**src/rtl/qam_dac_out_if.sv**
```systemverilog
// Sample-stream and DAC-side signal bundle for qam_dac_out.
// The master drives the modulated stream and the error clear; the slave produces DAC words and status.
interface qam_dac_out_if #(
   parameter int QAM_WIDTH = 12,
   parameter int DAC_WIDTH = 10
);
   logic                        qam_valid;
   logic signed [QAM_WIDTH-1:0] qam_data;
   logic                        clr_err;
   logic [DAC_WIDTH-1:0]        dac_data;
   logic                        dac_wr;
   logic                        dac_active;
   logic                        underflow;
   logic                        overflow;

   modport master (
      output qam_valid, qam_data, clr_err,
      input  dac_data, dac_wr, dac_active, underflow, overflow
   );

   modport slave (
      input  qam_valid, qam_data, clr_err,
      output dac_data, dac_wr, dac_active, underflow, overflow
   );
endinterface

```
**src/rtl/qam_dac_out.sv**
```systemverilog
// QAM output stage: round/saturate to offset binary, buffer in a FIFO, pace out one word per DIV clocks.
// Optional test ramp generator enabled by defining QAM_DAC_RAMP_EN (adds port ramp_mode).
module qam_dac_out #(
   parameter int QAM_WIDTH   = 12,
   parameter int DAC_WIDTH   = 10,
   parameter int FIFO_DEPTH  = 16,
   parameter int DIV         = 4,
   parameter int PRIME_LEVEL = 4
) (
   input  logic axi_clk,
   input  logic axi_rst,
`ifdef QAM_DAC_RAMP_EN
   input  logic ramp_mode,
`endif
   qam_dac_out_if.slave bus
);
   localparam int SH = QAM_WIDTH - DAC_WIDTH;
   localparam int AW = $clog2(FIFO_DEPTH);
   localparam int CW = $clog2(DIV);
   localparam logic [QAM_WIDTH:0]        RND     = (QAM_WIDTH+1)'(1) << (SH - 1);
   localparam logic signed [DAC_WIDTH:0] SAT_HI  = {2'b00, {(DAC_WIDTH-1){1'b1}}};
   localparam logic signed [DAC_WIDTH:0] SAT_LO  = ~SAT_HI;
   localparam logic [DAC_WIDTH-1:0]      MID     = {1'b1, {(DAC_WIDTH-1){1'b0}}};
   localparam logic [AW:0]               FULL_LV = (AW+1)'(FIFO_DEPTH);
   localparam logic [AW:0]               PRIME_LV = (AW+1)'(PRIME_LEVEL);

   typedef enum logic [1:0] {IDLE, PRIME, RUN} state_t;

   // Round half up, then drop the low SH bits (slice keeps the sign: arithmetic shift).
   function automatic logic signed [DAC_WIDTH:0] round_shift(input logic signed [QAM_WIDTH-1:0] x);
      logic signed [QAM_WIDTH:0] s;
      s = {x[QAM_WIDTH-1], x} + RND;
      return s[QAM_WIDTH:SH];
   endfunction

   function automatic logic [DAC_WIDTH-1:0] sat_offset(input logic signed [DAC_WIDTH:0] v);
      logic [DAC_WIDTH-1:0] r;
      if (v > SAT_HI)      r = SAT_HI[DAC_WIDTH-1:0];
      else if (v < SAT_LO) r = SAT_LO[DAC_WIDTH-1:0];
      else                 r = v[DAC_WIDTH-1:0];
      return {~r[DAC_WIDTH-1], r[DAC_WIDTH-2:0]};
   endfunction

   logic                 vld_p1;
   logic [DAC_WIDTH-1:0] data_p1;
   logic [CW-1:0]        div_cnt;
   logic                 tick, seen, live;
   logic [DAC_WIDTH-1:0] mem [FIFO_DEPTH];
   logic [AW-1:0]        wr_ptr, rd_ptr;
   logic [AW:0]          level;
   logic                 full, push, pop;
   state_t               state_q, state_n;
   logic                 out_load, out_mid, uf_set, ovf_set, ramp_on;
   logic [DAC_WIDTH-1:0] dac_q;
   logic                 wr_q, uf_q, ovf_q;

   // Stage p0 -> p1: format the incoming sample.
   always_ff @(posedge axi_clk) begin
      if (axi_rst) vld_p1 <= 1'b0;
      else         vld_p1 <= bus.qam_valid;
   end

   always_ff @(posedge axi_clk) begin
      data_p1 <= sat_offset(round_shift(bus.qam_data));
   end

   assign tick = (div_cnt == CW'(DIV - 1));
   assign live = seen | bus.qam_valid;

   // seen collects qam_valid over the divider period ending at the next tick.
   always_ff @(posedge axi_clk) begin
      if (axi_rst) begin
         div_cnt <= '0;
         seen    <= 1'b0;
      end else begin
         div_cnt <= tick ? '0 : div_cnt + 1'b1;
         seen    <= tick ? 1'b0 : (seen | bus.qam_valid);
      end
   end

   // Stage p1 -> FIFO.
   assign full    = (level == FULL_LV);
   assign push    = vld_p1 && (!full || pop);
   assign ovf_set = vld_p1 && full && !pop;

   always_ff @(posedge axi_clk) begin
      if (push) mem[wr_ptr] <= data_p1;
   end

   always_ff @(posedge axi_clk) begin
      if (axi_rst) begin
         wr_ptr <= '0;
         rd_ptr <= '0;
         level  <= '0;
      end else begin
         if (push) wr_ptr <= wr_ptr + 1'b1;
         if (pop)  rd_ptr <= rd_ptr + 1'b1;
         case ({push, pop})
            2'b10:   level <= level + 1'b1;
            2'b01:   level <= level - 1'b1;
            default: level <= level;
         endcase
      end
   end

`ifdef QAM_DAC_RAMP_EN
   logic [DAC_WIDTH-1:0] ramp_cnt;
   assign ramp_on = ramp_mode;

   always_ff @(posedge axi_clk) begin
      if (axi_rst || !ramp_mode) ramp_cnt <= '0;
      else if (tick)             ramp_cnt <= ramp_cnt + 1'b1;
   end
`else
   assign ramp_on = 1'b0;
`endif

   always_ff @(posedge axi_clk) begin
      if (axi_rst) state_q <= IDLE;
      else         state_q <= state_n;
   end

   always_comb begin
      state_n  = state_q;
      pop      = 1'b0;
      out_load = 1'b0;
      out_mid  = 1'b0;
      uf_set   = 1'b0;
      if (ramp_on) begin
         state_n = IDLE;
      end else begin
         case (state_q)
            IDLE: begin
               out_mid = tick;
               if (vld_p1 && !full) state_n = PRIME;
            end
            PRIME: begin
               if (tick) begin
                  if (level >= PRIME_LV) begin
                     pop      = 1'b1;
                     out_load = 1'b1;
                     state_n  = RUN;
                  end else begin
                     out_mid = 1'b1;
                  end
               end
            end
            RUN: begin
               if (tick) begin
                  if (level != '0) begin
                     pop      = 1'b1;
                     out_load = 1'b1;
                  end else begin
                     out_mid = 1'b1;
                     uf_set  = live;
                     state_n = IDLE;
                  end
               end
            end
            default: state_n = IDLE;
         endcase
      end
   end

   // Output register stage: DAC word, strobe and sticky flags.
   always_ff @(posedge axi_clk) begin
      if (axi_rst) begin
         dac_q <= MID;
         wr_q  <= 1'b0;
         uf_q  <= 1'b0;
         ovf_q <= 1'b0;
      end else begin
         if (out_load)     dac_q <= mem[rd_ptr];
         else if (out_mid) dac_q <= MID;
`ifdef QAM_DAC_RAMP_EN
         else if (ramp_on && tick) dac_q <= ramp_cnt;
`endif
         wr_q  <= tick;
         uf_q  <= uf_set  | (uf_q  & ~bus.clr_err);
         ovf_q <= ovf_set | (ovf_q & ~bus.clr_err);
      end
   end

   assign bus.dac_data   = dac_q;
   assign bus.dac_wr     = wr_q;
   assign bus.dac_active = (state_q == RUN);
   assign bus.underflow  = uf_q;
   assign bus.overflow   = ovf_q;
endmodule

```
**src/flat_wrapper.sv**
```systemverilog
// flat-port wrapper written by rule: the top's interface ports become plain ports
module qam_dac_out_flat 
#(
   parameter int QAM_WIDTH   = 12,
   parameter int DAC_WIDTH   = 10,
   parameter int FIFO_DEPTH  = 16,
   parameter int DIV         = 4,
   parameter int PRIME_LEVEL = 4
)
  (axi_clk, axi_rst, bus_qam_valid, bus_qam_data, bus_clr_err, bus_dac_data, bus_dac_wr, bus_dac_active, bus_underflow, bus_overflow);
  qam_dac_out_if #(.QAM_WIDTH(QAM_WIDTH), .DAC_WIDTH(DAC_WIDTH)) bus_i ();
  input  logic axi_clk;
  input  logic axi_rst;
  input wire logic [$bits(bus_i.qam_valid)-1:0] bus_qam_valid;
  input wire logic [$bits(bus_i.qam_data)-1:0] bus_qam_data;
  input wire logic [$bits(bus_i.clr_err)-1:0] bus_clr_err;
  output wire logic [$bits(bus_i.dac_data)-1:0] bus_dac_data;
  output wire logic [$bits(bus_i.dac_wr)-1:0] bus_dac_wr;
  output wire logic [$bits(bus_i.dac_active)-1:0] bus_dac_active;
  output wire logic [$bits(bus_i.underflow)-1:0] bus_underflow;
  output wire logic [$bits(bus_i.overflow)-1:0] bus_overflow;
  assign bus_i.qam_valid = bus_qam_valid;
  assign bus_i.qam_data = bus_qam_data;
  assign bus_i.clr_err = bus_clr_err;
  assign bus_dac_data = bus_i.dac_data;
  assign bus_dac_wr = bus_i.dac_wr;
  assign bus_dac_active = bus_i.dac_active;
  assign bus_underflow = bus_i.underflow;
  assign bus_overflow = bus_i.overflow;
  qam_dac_out #(.QAM_WIDTH(QAM_WIDTH), .DAC_WIDTH(DAC_WIDTH), .FIFO_DEPTH(FIFO_DEPTH), .DIV(DIV), .PRIME_LEVEL(PRIME_LEVEL)) u_core (.axi_clk(axi_clk), .axi_rst(axi_rst), .bus(bus_i));
endmodule
```
**config.mk**
```make
export PLATFORM = ihp-sg13g2
export DESIGN_NAME = qam_dac_out_flat
export DESIGN_NICKNAME = d
export VERILOG_FILES = /design/src/rtl/qam_dac_out_if.sv /design/src/rtl/qam_dac_out.sv /design/src/flat_wrapper.sv
export SDC_FILE = /design/constraint.sdc
export NUM_CORES = 1
export LEC_CHECK = 0
export BUFFER_PORTS_ARGS = -buffer_cell sg13g2_buf_2
export CORE_MARGIN = 20
export CORE_UTILIZATION = 60
export CTS_BUF_LIST = sg13g2_buf_4 sg13g2_buf_8
export DETAILED_ROUTE_END_ITERATION = 12
export HOLD_SLACK_MARGIN = 0.05
export PLACE_DENSITY = 0.81
export SLEW_MARGIN = 0
export SYNTH_ARGS = -nofsm -noshare
export SYNTH_HDL_FRONTEND = slang
export SYNTH_SLANG_ARGS = --single-unit
```
**constraint.sdc**
```tcl
create_clock -name axi_clk -period 1.7 [get_ports axi_clk]
set_clock_uncertainty 0.15 [all_clocks]
set_input_delay 0.34 -clock axi_clk [delete_from_list [all_inputs] [get_ports axi_clk]]
set_output_delay 0.34 -clock axi_clk [all_outputs]
set_load 0.005 [all_outputs]
```
======== Yosys cells after proc, flatten, opt, wreduce, memory -nomap -nowiden ========
Memories as Yosys holds them, arrays and structs flattened. A register that Yosys moved wholly into a read port is not among the register bits.
Index checks and enable logic that the tools add are counted.
storage, ports and cells
  flip-flop bits (word level) ............. 42
  RAM bits ................................ 160
  output and inout port bits .............. 14
  word-level logic and storage cells ...... 82
  memories kept ........................... 1
operators by class
  add/subtract/negate cells ............... 6
  order comparisons ....................... 3
  eq/ne operators ......................... 11
  multiplexer cells ....................... 28
  bitwise logic cells ..................... 7
  reductions and logical operators ........ 13
memories
  memory      depth  width  rd ports  clocked after memory_dff  wr ports  RTL line           source
  u_core.mem  16     10     1         1                         1         qam_dac_out.sv:48  logic [DAC_WIDTH-1:0] mem [FIFO_DEPTH];
operators by type and width
  operator               number
  $mux 10                4
  $add 12x3->13 const B  1
  $mux 1                 13
  $gt 11x10->1 const B   1
  $lt 11x10->1 const B   1
  $mux 2                 5
  $pmux 5 s2             1
  $add 4x1->4 const B    2
  $mux 4                 2
  $ne 2x1->1 const B     4
  $eq 2x2->1 const B     3
  $pmux 2 s3             1
  $add 5x1->5 const B    1
  $eq 5x5->1 const B     1
  $ge 5x3->1 const B     1
  $reduce_and 5->1       1
  $reduce_bool 5->1      1
  $sub 5x1->5 const B    1
  $eq 2x1->1 const B     2
  $logic_and 1x1->1      4
  $reduce_bool 2->1      2
  $or 1x1->1             3
  $pmux 1 s3             1
  $add 2x1->2 const B    1
  other kinds (8)        11

======== Logic depth before layout (Yosys ltp) ========
Gate-level depths: netlist of the first run.
  depth in word-level cells ............... 8
  mapped depth ............................ 8

======== Worst setup path after synthesis of the first run ========
No wires, ideal clock.
  kind .................................... input-to-reg
  start point ............................. in bus_qam_data[4]
  end point ............................... reg u_core.data_p1[6]
  setup time .............................. 0.127 ns
  arrival ................................. 1.250 ns
  data required time ...................... 1.423 ns
  slack ................................... 0.173 ns
  cell stages on the path ................. 8
  path buffers ............................ 3
  cells stage by stage .................... and4_1 -> and2_1 -> buf_1 -> and3_2 -> buf_1 -> nand4_1 -> buf_1 -> o21ai_1
between the ends
  cells in the longest elaborated chain, start to end .. 3
  elaborated cells between the ends (all ways) .. 4
  classes of those cells .................. add/sub (1); order compare (2); mux (1)
RTL lines
  element               RTL line            source
  from (decl)           flat_wrapper.sv:15  input wire logic [$bits(bus_i.qam_data)-1:0] bus_qam_data;
  $add 12x3->13 (*)     qam_dac_out.sv:32   s = {x[QAM_WIDTH-1], x} + RND;
  $lt 11x10->1          qam_dac_out.sv:39   else if (v < SAT_LO) r = SAT_LO[DAC_WIDTH-1:0];
  $mux 10               qam_dac_out.sv:39
  to (signal assigned)  qam_dac_out.sv:64   data_p1 <= sat_offset(round_shift(bus.qam_data));
  to (decl)             qam_dac_out.sv:45   logic [DAC_WIDTH-1:0] data_p1;
Every way passes the cells marked *; elsewhere a longest branch is shown, timed or not.
A chain may end at the register's enable or synchronous reset.

======== Worst setup path after layout of the first run ========
  start point ............................. reg u_core.div_cnt[0]
  end point ............................... reg u_core.dac_q[6] (netlist: u_core.bus.dac_data[6])
between the ends
  cells in the longest elaborated chain, start to end .. 4
  elaborated cells between the ends (all ways) .. 9
  classes of those cells .................. eq/ne (1); mux (7); reduce/logical (1)
RTL lines
  element                                                        RTL line                                source
  from (decl)                                                    qam_dac_out.sv:46                       logic [CW-1:0] div_cnt;
  from (signal assigned)                                         qam_dac_out.sv:76                       div_cnt <= tick ? '0 : div_cnt + 1'b1;
  $eq 2x2->1 (*)                                                 qam_dac_out.sv:67                       assign tick = (div_cnt == CW'(DIV - 1));
  $mux 1 (on tied branches)                                      qam_dac_out.sv:149, qam_dac_out.sv:138
  $pmux 1 s3 or $pmux 1 s2 (tied branches)                       qam_dac_out.sv:132                      case (state_q)
  $reduce_bool 2->1 (no source line) or $mux 10 (tied branches)  n/a
  to (signal assigned)                                           qam_dac_out.sv:173                      if (out_load) dac_q <= mem[rd_ptr];
  to (decl)                                                      qam_dac_out.sv:54                       logic [DAC_WIDTH-1:0] dac_q;
Marks and branches as above.

==> out/qor.txt, run 1 <==
Overall die width -> 211 µm
Final HPWL DP -> 20.9 mm
Starting DRT DRC Count -> 204
I/O Pins -> 30
Total clock sinks -> 206
Nets -> 994
Sw frac -> 14.6%
Worst path cell trace -> and2_1 -> buf_1 -> nand2_2 -> nor4_2 -> buf_1 -> a22oi_1 -> nand2_1
First-pass GRT wire length -> 44.1 mm
Synth cell count leaders -> dfrbpq_1 (206), mux2_1 (186), buf_1 (46), mux4_1 (37), nand2_1 (31)
# Taps -> 0
Core box area -> 28300 µm²
Final-layout fill cell count -> 1170
Combinational share of power -> 5.4%
Launch point of the worst reg-to-reg path -> u_core.div_cnt[0]
Clk network pwr share -> 25.3%
Vias in the first global route -> 6387
Max FO, Critical Path -> 8
Worst r2r path cells -> 7
CTS tree -> done
Number of hold violations in the final report -> 0
RSZ-0062 raised after global routing -> no
Vias per cell -> 5.85
GRT Util Overall -> 8.41%
Residual DRC count -> 0
Count of different cell masters after synthesis -> 36
Row cnt -> 44
Fin crit share -> 91.3%
Initial antenna violation count -> 0
Startpoint Class -> register
FMAX -> 0.644 GHz
Setup TNS -> 0 ps
TritonCTS Buffers -> 31
Static leakage -> 0.634 µW
Initial Util -> 61.9%
Root Buffer -> buf_8
Main area contributors after synthesis -> dfrbpq_1 (58%), mux2_1 (19%), mux4_1 (8.0%)
Main synth FF type -> dfrbpq_1
Antenna Nets Post-Route -> 0
Largest net degree at the start of global routing -> 9
Register area share after synthesis -> 57.5%
Syn avg cell area -> 25.2 µm²
Area of the multi-input gates -> 6650 µm²
Ant diodes -> 0
WL/cell -> 28.3 µm
CP bufs+invs -> 2
Largest stage delay, worst path -> 250 ps
Setup crit end kind -> register
Critical path's slowest cell -> buf_1
Total power draw -> 10200 µW
Cell taking the most area after synthesis -> dfrbpq_1
Syn Inst Count -> 696
Max-fanout violation count -> 0
Routed Wire Length -> 27.7 mm
Worst Hold End -> u_core.vld_p1
Max Buffers Root-to-Sink -> 3
Vias -> 5723
IO buf count -> 28
Internal cell power -> 8670 µW
Worst path required time -> 1690 ps
Critical path arrival -> 1550 ps
Top Family by Delay on Critical Path -> simple AND/OR/NAND/NOR gates
R2r setup slk -> 150 ps
Hold path startpoint -> bus_qam_valid
Peak VDD IR -> 0.00561 V
CTS clk-pin slew, worst paths -> 30 ps
Drt pass-1 iters -> 4
Cts repair resizes -> 0
Max-cap violations -> 0
Psw -> 1490 µW
Status -> finished clean
Critical path type -> reg -> reg
Seq cells post-synth -> 206
Die area -> 44500 µm²
Gr ovfl total -> 0
Storage element area -> 10100 µm²
Synth Warn # -> 1
Pwr/cell area -> 503 nW/µm²
H-tree Lvls -> 2
Pins Over Slew Limit -> 0
Crit path time final -> 1550 ps
Hold Path Class -> in -> reg
Post-Syn Area -> 17500 µm²
Rel. slew slack -> 89.0%
Hold Path Depth -> 2
Fraction of layout cells with a size suffix above 1 -> 10.1%
Die Y-Extent -> 211 µm
Area growth syn-to-layout -> 15.1%
Crit Reg-Reg Endpoint -> u_core.bus.dac_data[6]
Worst-Margin Slew -> 275 ps
Most common cell on crit path -> buf_1
Final-report setup violation count -> 0
Top-count cell post-synth -> dfrbpq_1
Register share of total power -> 69.2%
Top-area cell type share of the netlist area -> 57.5%
Routability congestion estimate -> 0.497
Worst-Skew Late Latency -> 260 ps
## registers in the layout, indices dropped and copies added (netlist names), named ones only
register / count
u_core.bus.overflow: 1
u_core.vld_p1: 1
u_core.bus.dac_wr: 1
u_core.seen: 1
u_core.bus.dac_data: 10
u_core.mem: 160
u_core.data_p1: 10
u_core.wr_ptr: 4
u_core.rd_ptr: 4
u_core.state_q: 2
u_core.level: 5
u_core.bus.underflow: 1
u_core.div_cnt: 2
## final cells by class
class / instances / share of cell area [%]
Timing Repair Buffer: 113 / 5.52
Multi-Input combinational cell: 410 / 32.9
Tie cell: 206 / 7.41
Clock buffer: 33 / 3.86
Inverter: 10 / 0.270
Clock inverter: 1 / 0.0359
Sequential cell: 206 / 50.0
## logic make-up after synthesis
logic type             count (synthesis)  share of synthesized area (%)
multiplexers                         223                           27.3
XOR/XNOR                              10                          0.828
other                                  1                         0.0414
AO/OA/AOI/OAI                         43                           2.51
buffers and inverters                 79                           4.51
flip-flops                           206                           57.5
AND/OR/NAND/NOR                      134                           7.28
## worst max path at each step
stage | startpoint | end | slack, ps | cells after the start
2_1_floorplan | bus_qam_data[4] | u_core.data_p1[6] | 170 | 8
3_3_place_gp | u_core.state_q[0] | u_core.mem[13][4] | 90 | 6
3_5_place_dp | u_core.state_q[0] | u_core.mem[10][4] | 40 | 6
4_1_cts | u_core.state_q[0] | u_core.mem[14][0] | 30 | 6
5_1_grt | u_core.div_cnt[0] | u_core.bus.dac_data[1] | 20 | 7
6_report | u_core.div_cnt[0] | u_core.bus.dac_data[6] | 150 | 7
## power by group through the flow
stage | sequential [µW] | combinational (µW) | clock (µW)
floorplan | 7050 | 459 | 0
global placement | 7080 | 515 | 0
detailed placement | 7100 | 534 | 0
CTS | 7030 | 541 | 2610
global route | 7050 | 607 | 2770
finish | 7030 | 553 | 2570
## repair_timing
item	CTS	global route
setup buffers	0	2
hold buffers	1	0
endpoints found under the hold margin	1	0
endpoints found under the setup margin	0	86
## metrics by stage
step           cell area (µm²)  std cells  worst slack (ps)  hold slack, ps  utilization (%)
3_3_place_gp             19400        942              92.1             132             68.3
2_1_floorplan            19000        901               173             119                -
6_report                 20200        979               148            87.4             71.2
3_5_place_dp             19400        942              44.3             142             68.3
4_1_cts                  20200        977              26.1            66.5             71.2
5_1_grt                  20200        979              22.4            57.2             71.2
## layout by cell type (no fill, tap or decap), types with 3 or more instances in the layout
cell type and count:
a21oi_1 14, buf_2 39, nand3_1 13, inv_1 10, nor3_1 7, dfrbpq_1 206
buf_1 56, nor2_1 23, a21o_1 4, tiehi 206, or2_1 3, a22oi_1 11
mux4_1 37, and4_1 9, nand4_1 6, xor2_1 4, nor2b_1 7, mux2_1 186
nand2_1 31, and2_1 10, and3_1 8, o21ai_1 11, buf_4 7, buf_8 43
xnor2_1 6, nand2b_1 4, nor4_2 3
## routing by layer
layer / GRT usage, % / up-vias / wire (µm)
Metal1: - / 3064 / -
Metal2: 21.3 / 2608 / 15700
Metal3: 13.1 / 51 / 11700
Metal4: 0.169 / 0 / 335
Metal5: 0 / - / 0
Power figures use the tool's default switching activity.
==> run 2: changes to the inputs <==
- HOLD_SLACK_MARGIN: 0.05 -> 0.1
==> out/qor.txt, run 2 (synthesis gave the netlist of run 1 again) <==
Max-cap violations -> 0
Largest stage delay, worst path -> 250 ps
Row cnt -> 44
Root Buffer -> buf_8
Number of hold violations in the final report -> 0
Biggest register -> u_core.mem
Critical path arrival -> 1550 ps
Fraction of layout cells with a size suffix above 1 -> 10.1%
Ant diodes -> 0
I/O Pins -> 30
Nets -> 995
Setup crit end kind -> register
FMAX -> 0.644 GHz
Critical path type -> reg -> reg
CTS tree -> done
Residual DRC count -> 0
Max reg flops -> 160
# Taps -> 0
Crit path time final -> 1550 ps
Routed Wire Length -> 27.7 mm
Static leakage -> 0.633 µW
First-pass GRT wire length -> 44.2 mm
Initial antenna violation count -> 0
Drt pass-1 iters -> 4
Worst path cell trace -> and2_1 -> buf_1 -> nand2_2 -> nor4_2 -> buf_1 -> a22oi_1 -> nand2_1
Area growth syn-to-layout -> 15.2%
Routability congestion estimate -> 0.497
GRT Util Overall -> 8.41%
Antenna Nets Post-Route -> 0
Vias per cell -> 5.87
Pwr/cell area -> 503 nW/µm²
CTS clk-pin slew, worst paths -> 30 ps
Fin crit share -> 91.3%
Most common cell on crit path -> buf_1
Vias -> 5756
TritonCTS Buffers -> 31
Worst-Skew Late Latency -> 260 ps
Total clock sinks -> 206
Die Y-Extent -> 211 µm
Status -> finished clean
CP bufs+invs -> 2
Initial Util -> 61.9%
Pins Over Slew Limit -> 0
WL/cell -> 28.3 µm
Worst-Margin Slew -> 275 ps
Starting DRT DRC Count -> 200
Max FO, Critical Path -> 8
Core box area -> 28300 µm²
RSZ-0062 raised after global routing -> no
Gr ovfl total -> 0
Cts repair resizes -> 0
H-tree Lvls -> 2
Most frequent cells in the layout -> dfrbpq_1 (206), tiehi (206), mux2_1 (186)
Max-fanout violation count -> 0
Vias in the first global route -> 6391
Top Family by Delay on Critical Path -> simple AND/OR/NAND/NOR gates
Final HPWL DP -> 20.9 mm
Startpoint Class -> register
Critical path's slowest cell -> buf_1
Rel. slew slack -> 89.0%
IO buf count -> 28
Hold Path Class -> in -> reg
Final Util -> 71.3%
Setup TNS -> 0 ps
Hold_ws -> 126 ps
Total power draw -> 10200 µW
Largest net degree at the start of global routing -> 9
Worst path required time -> 1690 ps
Final-layout fill cell count -> 1169
Die area -> 44500 µm²
Overall die width -> 211 µm
Final-report setup violation count -> 0
Peak VDD IR -> 0.00563 V
Max Buffers Root-to-Sink -> 3
## run 2: changes by cell type in the layout (fill, tap and decap cells not counted), sizes merged
cell,previous run,this run
dlygate4sd3,1,2
## run 2: routing by layer
metal | wire length [µm] | track usage [%] | vias to the layer above
Metal3 | 11800 | 13.1 | 70
Metal5 | 0 | 0 | -
Metal4 | 357 | 0.169 | 0
Metal2 | 15600 | 21.3 | 2620
Metal1 | - | - | 3066
## run 2: worst min-delay path, stage by stage
cell,delay [ps]
buf_2,60
inv_1,40
a21oi_1,60
## run 2: cell type report
type	instances	area, µm²	share of cell area (%)
clock inverter	1	7.26	0.0359
inverter	10	54.4	0.269
tie	206	1500	7.40
multi-input combinational	410	6650	32.9
sequential	206	10100	49.9
clock buffer	33	778	3.85
timing repair buffer	114	1130	5.59
## run 2: path summary, 6_finish.rpt
check,to,start,depth (start not counted),slack (ps)
worst min-delay path,u_core.data_p1[8],bus_qam_data[10],3,130
worst max register to register,u_core.bus.dac_data[6],u_core.div_cnt[0],7,150
worst min register to register,u_core.div_cnt[0],u_core.div_cnt[0],1,150
worst max-delay path,u_core.bus.dac_data[6],u_core.div_cnt[0],7,150
## run 2: stage by stage
step / area [µm²] / worst slack (ps) / cells
after global placement: 19400 / 92.1 / 942
after global routing: 20200 / 22.4 / 980
after CTS: 20200 / 26.1 / 978
final: 20200 / 148 / 980
after detailed placement: 19400 / 44.3 / 942
after floorplan: 19000 / 173 / 901
## run 2: power by group
group,internal (µW),total [µW],switching [µW]
clock,1430,2570,1140
sequential,6920,7030,111
combinational,318,554,236
total,8670,10200,1480
## run 2: repair_timing
item / CTS / global route
hold buffers: 2 / 0
endpoints found under the setup margin: 0 / 86
hold endpoints to repair: 2 / 0
setup buffers: 0 / 2
